--- config.mk ---
export PLATFORM = asap7
export DESIGN_NAME = hamming_secded_decoder
export DESIGN_NICKNAME = d
export VERILOG_FILES = /design/src/rtl/hamming_secded_decoder.sv
export SDC_FILE = /design/constraint.sdc
export NUM_CORES = 1
export LEC_CHECK = 0
export CORE_UTILIZATION = 55
export CORNER = TC
export CTS_CLUSTER_DIAMETER = 20
export DETAILED_ROUTE_END_ITERATION = 12
export DONT_BUFFER_PORTS = 1
export PLACE_DENSITY_LB_ADDON = 0.12
export SYNTH_ARGS = -nofsm -noshare
export SYNTH_HDL_FRONTEND = slang
export SYNTH_SLANG_ARGS = --single-unit
--- constraint.sdc ---
# times in ps, capacitances in fF
create_clock -name clk -period 304 [get_ports clk]
set_clock_uncertainty 15 [all_clocks]
set_input_delay 15.2 -clock clk [delete_from_list [all_inputs] [get_ports clk]]
set_output_delay 15.2 -clock clk [all_outputs]
set_load 5 [all_outputs]
--- src/rtl/hamming_secded_decoder.sv ---
// Two-stage pipelined Hamming SEC-DED decoder with a valid/ready stream interface
// and saturating corrected/uncorrectable error counters.
module hamming_secded_decoder #(
    parameter int unsigned DATA_W = 4,
    parameter int unsigned CNT_W  = 8,
    // Smallest P with 2^P >= DATA_W + P + 1; one refinement of the clog2 estimate is exact.
    localparam int unsigned P = $clog2(DATA_W + $clog2(DATA_W + 1) + 1),
    localparam int unsigned N = DATA_W + P + 1
) (
    input  logic              clk,
    input  logic              rst,
    input  logic              in_valid,
    output logic              in_ready,
    input  logic [N-1:0]      in_cw,
    output logic              out_valid,
    input  logic              out_ready,
    output logic [DATA_W-1:0] out_data,
    output logic              out_single,
    output logic              out_double,
    output logic [P-1:0]      out_pos,
    input  logic              cnt_clr,
    output logic [CNT_W-1:0]  corr_cnt,
    output logic [CNT_W-1:0]  uncorr_cnt
);

    localparam logic [CNT_W-1:0] CntMax = '1;

    logic         s1_valid_q;
    logic [N-1:0] s1_cw_q;
    logic [P-1:0] s1_syn_q;
    logic         s1_par_q;

    logic         s2_adv;
    logic         s1_adv;
    logic         out_hs;

    logic [P-1:0]      in_syn;
    logic              in_par;
    logic [N-1:0]      fix_cw;
    logic              dec_single;
    logic              dec_double;
    logic [P-1:0]      dec_pos;
    logic [DATA_W-1:0] dec_data;
    int unsigned       di;

    assign s2_adv   = !out_valid || out_ready;
    assign s1_adv   = !s1_valid_q || s2_adv;
    assign in_ready = !rst && s1_adv;
    assign out_hs   = out_valid && out_ready;

    // Syndrome is the XOR of the indices of every set Hamming position.
    always_comb begin
        in_syn = '0;
        for (int k = 1; k < N; k++) begin
            if (in_cw[k]) begin
                in_syn = in_syn ^ k[P-1:0];
            end
        end
    end

    assign in_par = ^in_cw;

    always_comb begin
        fix_cw     = s1_cw_q;
        dec_single = 1'b0;
        dec_double = 1'b0;
        dec_pos    = '0;
        if (s1_par_q) begin
            if (s1_syn_q == '0) begin
                dec_single = 1'b1;
            end else if (32'(s1_syn_q) < N) begin
                dec_single       = 1'b1;
                dec_pos          = s1_syn_q;
                fix_cw[s1_syn_q] = ~s1_cw_q[s1_syn_q];
            end else begin
                dec_double = 1'b1;
            end
        end else if (s1_syn_q != '0) begin
            dec_double = 1'b1;
        end
    end

    // Data bits live at the non-power-of-two positions, LSB first.
    always_comb begin
        dec_data = '0;
        di       = 0;
        for (int k = 1; k < N; k++) begin
            if ((k & (k - 1)) != 0) begin
                dec_data[di] = fix_cw[k];
                di           = di + 1;
            end
        end
    end

    always_ff @(posedge clk) begin
        if (rst) begin
            s1_valid_q <= 1'b0;
            s1_cw_q    <= '0;
            s1_syn_q   <= '0;
            s1_par_q   <= 1'b0;
            out_valid  <= 1'b0;
            out_data   <= '0;
            out_single <= 1'b0;
            out_double <= 1'b0;
            out_pos    <= '0;
        end else begin
            if (s1_adv) begin
                s1_valid_q <= in_valid;
                if (in_valid) begin
                    s1_cw_q  <= in_cw;
                    s1_syn_q <= in_syn;
                    s1_par_q <= in_par;
                end
            end
            if (s2_adv) begin
                out_valid <= s1_valid_q;
                if (s1_valid_q) begin
                    out_data   <= dec_data;
                    out_single <= dec_single;
                    out_double <= dec_double;
                    out_pos    <= dec_pos;
                end
            end
        end
    end

    always_ff @(posedge clk) begin
        if (rst || cnt_clr) begin
            corr_cnt   <= '0;
            uncorr_cnt <= '0;
        end else if (out_hs) begin
            if (out_single && corr_cnt != CntMax) begin
                corr_cnt <= corr_cnt + CNT_W'(1);
            end
            if (out_double && uncorr_cnt != CntMax) begin
                uncorr_cnt <= uncorr_cnt + CNT_W'(1);
            end
        end
    end

endmodule

[Yosys cells after proc, flatten, opt, wreduce, memory -nomap -nowiden]
Index checks and enable logic that the tools add are counted.
Operators by class
  $add $sub $neg: 2
  $lt $le $gt $ge: 2
  div/mod/pow operators: 0
  shifts and indexed selects: 0
  eq/ne operators: 2
  multiplexer cells: 19
  reduce and logical (&&, ||, !) cells: 18
  $mul: 0
  bitwise logic cells: 7
Operator list (count)
  3-bit two-way mux: 6
  8-bit by 1-bit adder with 8-bit output, second input constant: 2
  8-bit two-way mux: 2
  8-bit inequality test, second input constant: 2
  8-bit bitwise mux: 1
  2-bit AND reduction: 4
  8-bit XOR reduction: 1
  1-bit two-way mux: 6
  2-bit inverter: 3
  1-bit logical AND: 5
  3-bit by 4-bit less-than comparator with 1-bit output, second input constant: 1
  2-bit two-way mux: 2
  1-bit binary-select mux with 3-bit select: 1
  1-bit demux with 3-bit select: 1
  3-bit by 1-bit >= comparator with 1-bit output, second input constant: 1
  1-bit zero test: 3
  3-bit zero test: 1
  1-bit logical OR: 3
  3-bit inverter: 1
  3-bit nonzero test: 1
  1-bit inverter, first input constant: 2
  1-bit inverter: 1
Storage, ports and cells
  bits of input ports: 13
  output and inout bits: 27
  word-level logic and storage cells: 61
  latch bits: 0
  memories kept: 0
  bits in writable memories: 0
  bits in read-only memories: 0
  flip-flop bits (word level): 39

[Depth between registers and ports, before layout]
Gate-level depths: netlist (run 1).
  word-level depth: 11
  mapped depth: 6
  depth with buffers taken out: 5

[Worst setup path after synthesis (run 1)]
OpenSTA, ideal clock, no wires.
  path type: register to register
  from: register corr_cnt[0]
  to: register corr_cnt[4]
  data required time: 268.9 ps
  cell stages (with the launch flop): 6
  path buffers: 0
  slack: 48.4 ps
  arrival time: 220.4 ps
  clock period less this slack: 255.6 ps
  library setup time: 20.1 ps
  cell sequence: DFFHQNx1 -> OR5x1 -> NOR2x1 -> OR5x2 -> OAI21x1 -> OA211x2
On the way
  cells in the longest elaborated chain, start to end: 3
  elaborated cells on any way between the ends: 4
  those cells by class: add/sub (1); eq/ne (1); reduce/logical (2)
Ends and longest elaborated chain
  from (decl): line 22  | output logic [CNT_W-1:0] corr_cnt,
  from (signal assigned): line 133  | corr_cnt <= corr_cnt + CNT_W'(1);
  parallel branches: the longest is 3 deep, another holds 8-bit by 1-bit adder with 8-bit output
Parallel ways; which one is timed is not known.
A chain may end at the register's enable or synchronous reset.

[Worst setup path in the final report (run 1)]
  from: register s1_valid_q
  to: register s1_cw_q[0]
On the way
  cells in the longest elaborated chain, start to end: 3
Ends and longest elaborated chain
  from (decl): line 28  | logic s1_valid_q;
  from (signal assigned): line 108  | s1_valid_q <= in_valid;
  1-bit zero test: line 47  | assign s1_adv = !s1_valid_q || s2_adv;
  1-bit logical OR: line 47
  2-bit AND reduction (no source line)
  to (signal assigned): line 110  | s1_cw_q <= in_cw;
  to (decl): line 29  | logic [N-1:0] s1_cw_q;
No other way between the ends.

==> metrics.md, run 1 <==
| Metric | Value |
|---|---|
| Run status | finished clean |
| Net Count, Synth | 247 |
| Die width | 9.34 um |
| Uppermost routed layer | M5 |
| DR WL/cell | 1.64 um |
| Setup repair bufs after CTS | 0 |
| Most frequent cell after synthesis | DFFHQNx1 |
| Area grow syn2layout | 15.5% |
| Top cells by count, synth | 39 x DFFHQNx1, 34 x INVx1, 20 x OA211x2 |
| # DRC | 0 |
| Total power density per cell area | 9860 nW/um2 |
| XOR/XNOR Fraction of Synth Area | 7.67% |
| Max Cap Viol | 0 |
| Aggregate global routing overflow | 0 |
| Vias | 2104 |
| Leakage | 29.2 nW |
| Synth warn | 1 |
| Max-slew violations | 0 |
| Post-DRT Antenna Nets | 0 |
| Setup TNS Final | 0 ps |
| Worst hold path depth | 4 |
| WL M3 | 284 um |
| Top_reg_cell synth | DFFHQNx1 |
| Hold-fix buffers, CTS | 39 |
| Crit. End Element | flip-flop |
| M2 WL | 183 um |
| Post-synthesis cell type count | 27 |
| WP data arrival | 315 ps |
| Cell count after synthesis | 234 |
| Synth top area cells | DFFHQNx1 38%, OA211x2 7.9%, XNOR2x2 5.4% |
| Vias per cell | 6.45 |
| Post-synth top area share | 38.3% |
| Fin crit share | 91.3% |
| Worst reg2reg path endpoint | s1_cw_q[0]$_SDFFE_PP0P_ |
| CP max FO | 20 |
| Final WL | 536 um |
| Area of the die | 87.3 um2 |
| Detailed Routing Iterations Pass 1 | 3 |
| First-pass GRT wire length | 909 um |
| RD Place Congestion | 0.557 |
| Die Height | 9.34 um |
| Hold Path End | out_valid$_SDFFE_PP0P_ |
| M4 Wirelength | 46 um |
| Cell Rows | 26 |
| Final setup viols | 0 |
| CTS Buf Count | 5 |
| Maximum clock frequency | 3.60 GHz |
| Worst reg2reg path startpoint | s1_valid_q$_SDFFE_PP0P_ |
| Clk slew on worst S/H paths | 38 ps |
| Clock Path Buffers | 2 |
| Worst-Skew Late Latency | 54 ps |
| Port bufs | 0 |
| Register bit total from synthesis | 39 |
| GR Util All Layers | 7.92% |
| TritonCTS clock tree | built |
| Largest net degree at the start of global routing | 22 |
| Compound-cell area share of the yosys netlist | 19.8% |
| Clock root cell | BUFx2 |
| Clock Sinks | 39 |
| Sequential fraction of the synthesis area | 38.3% |
| Final Net Count | 286 |
| Core area | 51.2 um2 |
| Layout cell share with drive strength beyond 1 | 38.3% |
| FF-to-FF path depth | 6 |
| Mapped cell area | 29.7 um2 |
| Post-synthesis simple-gate area fraction | 25.1% |
| Crit Path Class | flip-flop to flip-flop |
| Worst Max-Slew Pin Slew | 116 ps |
| Slew HR | 63.9% |
| R2r setup slk | 26 ps |
| Hold wc startpoint | out_ready |
| Fin crit period | 278 ps |
| Adder-Cell Fraction of Synth Area | 0% |
| Number of global-route vias before repair | 2135 |
| CP required | 342 ps |
| Inserted Diodes | 0 |
| Initial Util | 58.0% |
| Min-delay worst type | primary input to flip-flop |
| RSZ-0062 raised after global routing | false |
| HPWL after DPL | 397 um |
| Area leader, netlist | DFFHQNx1 |
| Largest family of logic cells by synthesized area | simple AND/OR/NAND/NOR gates |
| Total power | 338 uW |
| Max VDD drop | 2640 uV |
| Average cell area after synthesis | 0.127 um2 |
| Hold Vio Cnt, Final | 0 |
| Resized Gates After CTS | 0 |
| Num ports | 40 |
| Asr flop ratio synth | 0% |
| Initial DRC count | 43 |
| H-tree depth | 2 |
| CP startpoint kind | flip-flop |
sequential cells by signal, summed over array words and instances, names as in the netlist, 3 cells and up:
signal      cells
uncorr_cnt      8
corr_cnt        8
s1_syn_q        3
out_pos         3
out_data        4
s1_cw_q         8
layout make-up:
type	instances	area, um2
Timing Repair Buffer	44	3.28
Clock buffer	8	1.04
Inverter	34	1.49
Multi-Input combinational cell	149	15.6
Tap cell	52	1.52
Fill cell	270	16.9
Sequential cell	39	11.4
layout by cell type, fill, tap and decap left out, drive strengths merged:
| cell | instances |
|---|---|
| BUF | 52 |
| DFFHQN | 39 |
| INV | 34 |
| OA211 | 20 |
| NAND2 | 18 |
| OR3 | 16 |
| AO21 | 13 |
| AND3 | 12 |
| XNOR2 | 12 |
| AND2 | 11 |
| OR4 | 9 |
| NOR2 | 8 |
| OAI21 | 7 |
| AOI21 | 6 |
| OR2 | 4 |
| OR5 | 4 |
| OA21 | 3 |
| XOR2 | 2 |
| AO22 | 2 |
| AOI211 | 1 |
| AO32 | 1 |
per-stage QoR:
stage          instance area [um2]  utilization (%)  hold WS, ps  std cells  setup slack (ps)
6_report                      34.3             67.0         2.64        326              26.4
2_1_floorplan                 29.7                -         5.33        234              48.4
3_3_place_gp                  30.4             59.4        -3.64        279              42.5
5_1_grt                       34.3             67.0        0.811        326              20.1
3_5_place_dp                  30.4             59.4        -3.63        279              35.6
4_1_cts                       34.3             67.0         1.51        326              31.6
layer usage:
| layer | GRT usage, % | up-vias |
|---|---|---|
| M1 | - | 867 |
| M2 | 15.0 | 1101 |
| M3 | 17.7 | 112 |
| M4 | 3.23 | 24 |
| M5 | 2.30 | 0 |
| M6 | 0 | 0 |
| M7 | 0 | - |
worst max-delay path, cell delays in order (launching register included):
cell      delay (ps)
DFFHQNx1          72
OR3x1             56
NAND2x1           20
BUFx3             40
NAND2x1           13
OA211x2           36
BUFx2             20
where the power goes:
| group | switching (mW) | internal [mW] |
|---|---|---|
| clock | 0.0512 | 0.0612 |
| combinational | 0.0273 | 0.0338 |
| sequential | 0.00649 | 0.158 |
| total | 0.0850 | 0.253 |
worst max path at each step:
stage | from | to | slack (ps) | cells after the start
final | s1_valid_q$_SDFFE_PP0P_ | s1_cw_q[0]$_SDFFE_PP0P_ | 26 | 6
after global routing | s1_valid_q$_SDFFE_PP0P_ | s1_cw_q[0]$_SDFFE_PP0P_ | 20 | 6
after detailed placement | s1_syn_q[1]$_SDFFE_PP0P_ | out_data[1]$_SDFFE_PP0P_ | 36 | 5
after global placement | s1_syn_q[1]$_SDFFE_PP0P_ | out_data[1]$_SDFFE_PP0P_ | 42 | 5
after floorplan | corr_cnt[0]$_SDFFE_PP0P_ | corr_cnt[4]$_SDFFE_PP0P_ | 48 | 5
after CTS | s1_valid_q$_SDFFE_PP0P_ | s1_cw_q[2]$_SDFFE_PP0P_ | 32 | 6
kinds of logic after synthesis:
| kind of cell | count (synthesis) |
|---|---|
| and+or+nand+nor | 82 |
| AOI/OAI and AO/OA | 53 |
| buffers and inverters | 46 |
| DFF | 39 |
| xor gates and xnor gates | 14 |
Note: power is estimated with default switching activity, not from simulation.
==> run 2, diff against run 1 <==
==> constraint.sdc (replaced) <==
# times in ps, capacitances in fF
create_clock -name clk -period 304 [get_ports clk]
set_clock_uncertainty 15 [all_clocks]
set_input_delay 15.2 -clock clk [delete_from_list [all_inputs] [get_ports clk]]
set_output_delay 15.2 -clock clk [all_outputs]
set_load 10 [all_outputs]
==> metrics.md, run 2 (synthesized netlist as in run 1, its figures left out) <==
| Metric | Value |
|---|---|
| Initial DRC count | 38 (-12%) |
| Number of global-route vias before repair | 2156 (+0.98%) |
| Largest registers | corr_cnt x8, s1_cw_q x8, uncorr_cnt x8 |
| Crit. End Element | flip-flop |
| Initial Util | 58.0% (unchanged) |
| Num ports | 40 (unchanged) |
| Layout cell share with drive strength beyond 1 | 41.3% (+3.0 points) |
| Inserted Diodes | 0 (unchanged) |
| Final setup viols | 0 (unchanged) |
| CP startpoint kind | flip-flop |
| Total power density per cell area | 8720 nW/um2 (-12%) |
| Max VDD drop | 2720 uV (+2.9%) |
| Most frequent cells in the layout | 46 x BUFx2, 39 x DFFHQNx1, 34 x INVx1 |
| Fin crit period | 278 ps (+0.197 ps) |
| CP max FO | 20 (unchanged) |
| Area grow syn2layout | 18.1% |
| Detailed Routing Iterations Pass 1 | 3 (unchanged) |
| CP required | 342 ps (about the same) |
| Vias per cell | 6.47 (+0.30%) |
| Die width | 9.34 um (unchanged) |
| Max Cap Viol | 0 (unchanged) |
| Worst Max-Slew Pin Slew | 120 ps (+4.47 ps) |
| Die Height | 9.34 um (unchanged) |
| Clock Path Buffers | 2 (unchanged) |
| First-pass GRT wire length | 924 um (+1.7%) |
| Min-delay worst type | primary input to flip-flop |
| Fin crit share | 91.4% (about the same) |
| TritonCTS clock tree | built |
| Net Sw Frac | 29.4% (+4.3 points) |
| RSZ-0062 raised after global routing | false |
| Leakage | 31.0 nW (+6.2%) |
| Internal power | 216 uW (-15%) |
| Area of the die | 87.3 um2 (unchanged) |
| DR WL/cell | 1.62 um (-1.4%) |
| Switching pwr | 89.8 uW (+5.7%) |
| Max-slew violations | 0 (unchanged) |
| Commonest non-fill, non-tap cell in the layout | BUFx2 |
| Slew HR | 62.5% (-1.4 points) |
| Largest net degree at the start of global routing | 22 (unchanged) |
| # DRC | 0 (unchanged) |
| Maximum clock frequency | 3.60 GHz (about the same) |
| FILL cells | 271 (+0.37%) |
| Hold Vio Cnt, Final | 0 (unchanged) |
| Post-DRT Antenna Nets | 0 (unchanged) |
| Clock power share | 24.2% (-9.1 points) |
| Setup TNS Final | 0 ps (unchanged) |
| Logic pwr share | 22.0% (+3.9 points) |
| Clock root cell | BUFx2 |
| WL M3 | 294 um (+3.5%) |
| WP data arrival | 316 ps (about the same) |
| M4 Wirelength | 49 um (+6.5%) |
| Crit Path Class | flip-flop to flip-flop |
| Seq pwr share | 53.8% (+5.2 points) |
| Aggregate global routing overflow | 0 (unchanged) |
| M2 WL | 184 um (+0.55%) |
| Vias | 2201 (+4.6%) |
| Cell Rows | 26 (unchanged) |
| Clk slew on worst S/H paths | 36 ps (-2 ps) |
| GR Util All Layers | 8.10% (+0.18 points) |
| Clock Sinks | 39 (unchanged) |
| Core area | 51.2 um2 (unchanged) |
| Final WL | 551 um (+2.8%) |
| H-tree depth | 2 (unchanged) |
| Port bufs | 0 (unchanged) |
| Final Net Count | 300 (+4.9%) |
| Worst-Skew Late Latency | 54 ps (about the same) |
| Total power | 305 uW (-9.6%) |
| CTS Buf Count | 5 (unchanged) |
| RD Place Congestion | 0.573 (+2.9%) |
| HPWL after DPL | 402 um (+1.5%) |
| Run status | finished clean |
[run 2: cell types whose count changed in the layout (fill, tap and decap cells not counted), sizes merged]
cell  change
BUF      +12
INV       +2
[run 2: per-stage QoR]
step	hold WS (ps)	utilization, %	cells	instance area (um2)	setup slack (ps)
floorplan	5.33	-	234	29.7	48.4
global placement	-3.87	61.6	292	31.5	42.9
detailed placement	-3.75	61.6	292	31.5	37.1
CTS	0.740	68.3	339	35.0	28.5
global route	0.781	68.5	340	35.0	16.5
finish	2.94	68.5	340	35.0	26.2
[run 2: area by class of cell]
type | instances | area, um2 | area share [%]
Multi-Input combinational cell | 149 | 15.6 | 44.5
Sequential cell | 39 | 11.4 | 32.5
Timing Repair Buffer | 58 | 4.49 | 12.8
Tap cell | 52 | 1.52 | 4.33
Inverter | 34 | 1.49 | 4.24
Clock buffer | 6 | 0.437 | 1.25
Clock inverter | 2 | 0.146 | 0.416
[run 2: layer usage]
layer | GRT usage, % | share of wire [%] | vias up
M7 | 0 | 0 | -
M6 | 0 | 0 | 0
M5 | 2.79 | 4.2 | 0
M4 | 2.95 | 8.9 | 30
M3 | 18.1 | 53 | 125
M2 | 15.2 | 33 | 1153
M1 | - | - | 893
[run 2: final timing paths]
path | start | to | slack, ps | cells after the start
worst max-delay path | out_valid$_SDFFE_PP0P_ | s1_cw_q[7]$_SDFFE_PP0P_ | 26 | 6
worst min-delay path | out_ready | out_valid$_SDFFE_PP0P_ | 3 | 4
worst max register to register | out_valid$_SDFFE_PP0P_ | s1_cw_q[7]$_SDFFE_PP0P_ | 26 | 6
worst min register to register | uncorr_cnt[7]$_SDFFE_PP0P_ | uncorr_cnt[7]$_SDFFE_PP0P_ | 40 | 1
[run 2: power by group through the flow]
stage               Combinational, mW  Clock [mW]  Sequential, mW
global route                   0.0695      0.0779           0.165
detailed placement             0.0569           0           0.171
finish                         0.0671      0.0739           0.164
floorplan                      0.0560           0           0.169
global placement               0.0562           0           0.171
CTS                            0.0665      0.0746           0.164
[run 2: critical path: stages (launching register included)]
cell,delay [ps]
DFFHQNx1,72
OR3x1,56
NAND2x1,19
BUFx3,40
NAND2x1,13
OA211x2,37
BUFx2,21
[run 2: what timing repair did]
item / in CTS / in global routing
hold buffers: 39 / 1
resized for setup: 0 / 0
endpoints found under the hold margin: 33 / 1
setup buffers: 0 / 0
==> run 3, diff against run 2 <==
--- a/config.mk
+++ b/config.mk
@@ -10,7 +10,7 @@
 export CTS_CLUSTER_DIAMETER = 20
 export DETAILED_ROUTE_END_ITERATION = 12
 export DONT_BUFFER_PORTS = 1
-export PLACE_DENSITY_LB_ADDON = 0.12
+export PLACE_DENSITY = 0.77
 export SYNTH_ARGS = -nofsm -noshare
 export SYNTH_HDL_FRONTEND = slang
 export SYNTH_SLANG_ARGS = --single-unit
==> constraint.sdc (replaced) <==
# times in ps, capacitances in fF
create_clock -name clk -period 310 [get_ports clk]
set_clock_uncertainty 15 [all_clocks]
set_input_delay 15.5 -clock clk [delete_from_list [all_inputs] [get_ports clk]]
set_output_delay 15.5 -clock clk [all_outputs]
set_load 10 [all_outputs]
==> metrics.md, run 3 (synthesized netlist as in run 1, its figures left out) <==
| Metric | Value |
|---|---|
| Run status | finished clean |
| Final worst slack | 30.5 ps (+4.25 ps) |
| Crit. End Element | flip-flop |
| Final core occ | 67.8% (-0.66 points) |
| Number of global-route vias before repair | 1986 (-7.9%) |
| M2 Use GR | 15.6% (+0.37 points) |
| Worst-Skew Late Latency | 55 ps (about the same) |
| Max-slew violations | 0 (unchanged) |
| # DRC | 0 (unchanged) |
| Cell Rows | 26 (unchanged) |
| Max VDD drop | 2180 uV (-20%) |
| Largest registers | corr_cnt x8, s1_cw_q x8, uncorr_cnt x8 |
| Inserted Diodes | 0 (unchanged) |
| Dpl cell area | 31.3 um2 (-0.83%) |
| Fin crit period | 280 ps (+1.75 ps) |
| WP data arrival | 318 ps (+3 ps) |
| Clk slew on worst S/H paths | 39 ps (+3 ps) |
| Final WL | 507 um (-8.0%) |
| Largest net degree at the start of global routing | 22 (unchanged) |
| RSZ-0062 raised after global routing | false |
| Resized Gates After CTS | 0 (unchanged) |
| Num ports | 40 (unchanged) |
| First-pass GRT wire length | 861 um (-6.8%) |
| GR Util M4 | 2.86% (-0.094 points) |
| DR WL/cell | 1.51 um (-6.9%) |
| Total power density per cell area | 8600 nW/um2 (-1.4%) |
| Port bufs | 0 (unchanged) |
| M3 Use GR | 15.6% (-2.5 points) |
| Maximum clock frequency | 3.58 GHz (-0.63%) |
| Commonest non-fill, non-tap cell in the layout | BUFx2 |
| Final setup viols | 0 (unchanged) |
| CP startpoint kind | flip-flop |
| Die width | 9.34 um (unchanged) |
| Hold Vio Cnt, Final | 0 (unchanged) |
| Leakage | 30.2 nW (-2.3%) |
| Area grow syn2layout | 17.0% |
| RD Place Congestion | 0.532 (-7.2%) |
| Final Net Count | 296 (-1.3%) |
| Vias | 2147 (-2.5%) |
| Core area | 51.2 um2 (unchanged) |
| Worst Max-Slew Pin Slew | 112 ps (-7.88 ps) |
| Slew HR | 64.9% (+2.5 points) |
| FILL cells | 272 (+0.37%) |
| Detailed Routing Iterations Pass 1 | 4 (+1) |
| Worst slack at placement | 45.2 ps (+8.10 ps) |
| Final hold slack | 1.04 ps (-1.90 ps) |
| Area of the die | 87.3 um2 (unchanged) |
| CP required | 349 ps (+7 ps) |
| Die Height | 9.34 um (unchanged) |
| CTS Buf Count | 5 (unchanged) |
| Clock Sinks | 39 (unchanged) |
| HPWL after DPL | 371 um (-7.7%) |
| Post-DRT Antenna Nets | 0 (unchanged) |
| Setup TNS Final | 0 ps (unchanged) |
| Crit Path Class | flip-flop to flip-flop |
| Aggregate global routing overflow | 0 (unchanged) |
| GR Util All Layers | 7.51% (-0.59 points) |
| Gr busiest metal | M2 |
| Vias per cell | 6.39 (-1.3%) |
| H-tree depth | 2 (unchanged) |
| Initial DRC count | 34 (-11%) |
| Post-route cell area | 34.7 um2 (-0.96%) |
| Most frequent cells in the layout | 45 x BUFx2, 39 x DFFHQNx1, 34 x INVx1 |
| Clock root cell | BUFx2 |
| TritonCTS clock tree | built |
| Fin crit share | 90.2% (-1.2 points) |
| Max Cap Viol | 0 (unchanged) |
| Min-delay worst type | primary input to flip-flop |
| Clock Path Buffers | 2 (unchanged) |
| Layout cell share with drive strength beyond 1 | 40.5% (-0.83 points) |
| CP max FO | 20 (unchanged) |
| Initial Util | 58.0% (unchanged) |
## run 3: cell count changes in the layout (fill, tap and decap cells not counted), sizes merged
cell / change
BUF: -4
## run 3: where the power goes
group          switching, mW  internal [mW]  total, mW
clock network         0.0503         0.0223     0.0726
registers            0.00562          0.155      0.160
logic                 0.0312         0.0339     0.0652
total                 0.0872          0.211      0.298
## run 3: cell type report
class | instances | area, um2 | area share (%)
tap | 52 | 1.52 | 4.37
inverter | 34 | 1.49 | 4.29
timing repair buffer | 54 | 4.16 | 12.0
clock inverter | 2 | 0.146 | 0.420
clock buffer | 6 | 0.437 | 1.26
sequential | 39 | 11.4 | 32.8
multi-input combinational | 149 | 15.6 | 44.9
## run 3: path summary, 6_finish.rpt
kind | startpoint | to | slack [ps] | cells after the start
max | out_valid$_SDFFE_PP0P_ | s1_cw_q[4]$_SDFFE_PP0P_ | 30 | 6
min | cnt_clr | corr_cnt[7]$_SDFFE_PP0P_ | 1 | 5
max reg2reg | out_valid$_SDFFE_PP0P_ | s1_cw_q[4]$_SDFFE_PP0P_ | 30 | 6
min reg2reg | corr_cnt[7]$_SDFFE_PP0P_ | corr_cnt[7]$_SDFFE_PP0P_ | 41 | 1
## run 3: worst max-delay path: stages (launching register included)
cell      delay [ps]
DFFHQNx1          73
OR3x1             55
NAND2x1           19
BUFx3             40
NAND2x1           15
OA211x2           38
BUFx2             20
## run 3: stage by stage
stage               std cells  power (mW)
global placement          289       0.222
CTS                       336       0.299
detailed placement        289       0.223
finish                    336       0.298
floorplan                 234       0.221
global route              336       0.306
## run 3: routing by layer
| metal | up-vias | wire, um |
|---|---|---|
| M7 | - | 0 |
| M6 | 0 | 0 |
| M5 | 0 | 15 |
| M4 | 24 | 46 |
| M3 | 107 | 254 |
| M2 | 1131 | 191 |
| M1 | 885 | - |
## run 3: what timing repair did
action | CTS | global route
hold buffers | 39 | 0
setup endpoints to repair | 0 | 0
endpoints found under the hold margin | 33 | 0
setup buffers | 0 | 0
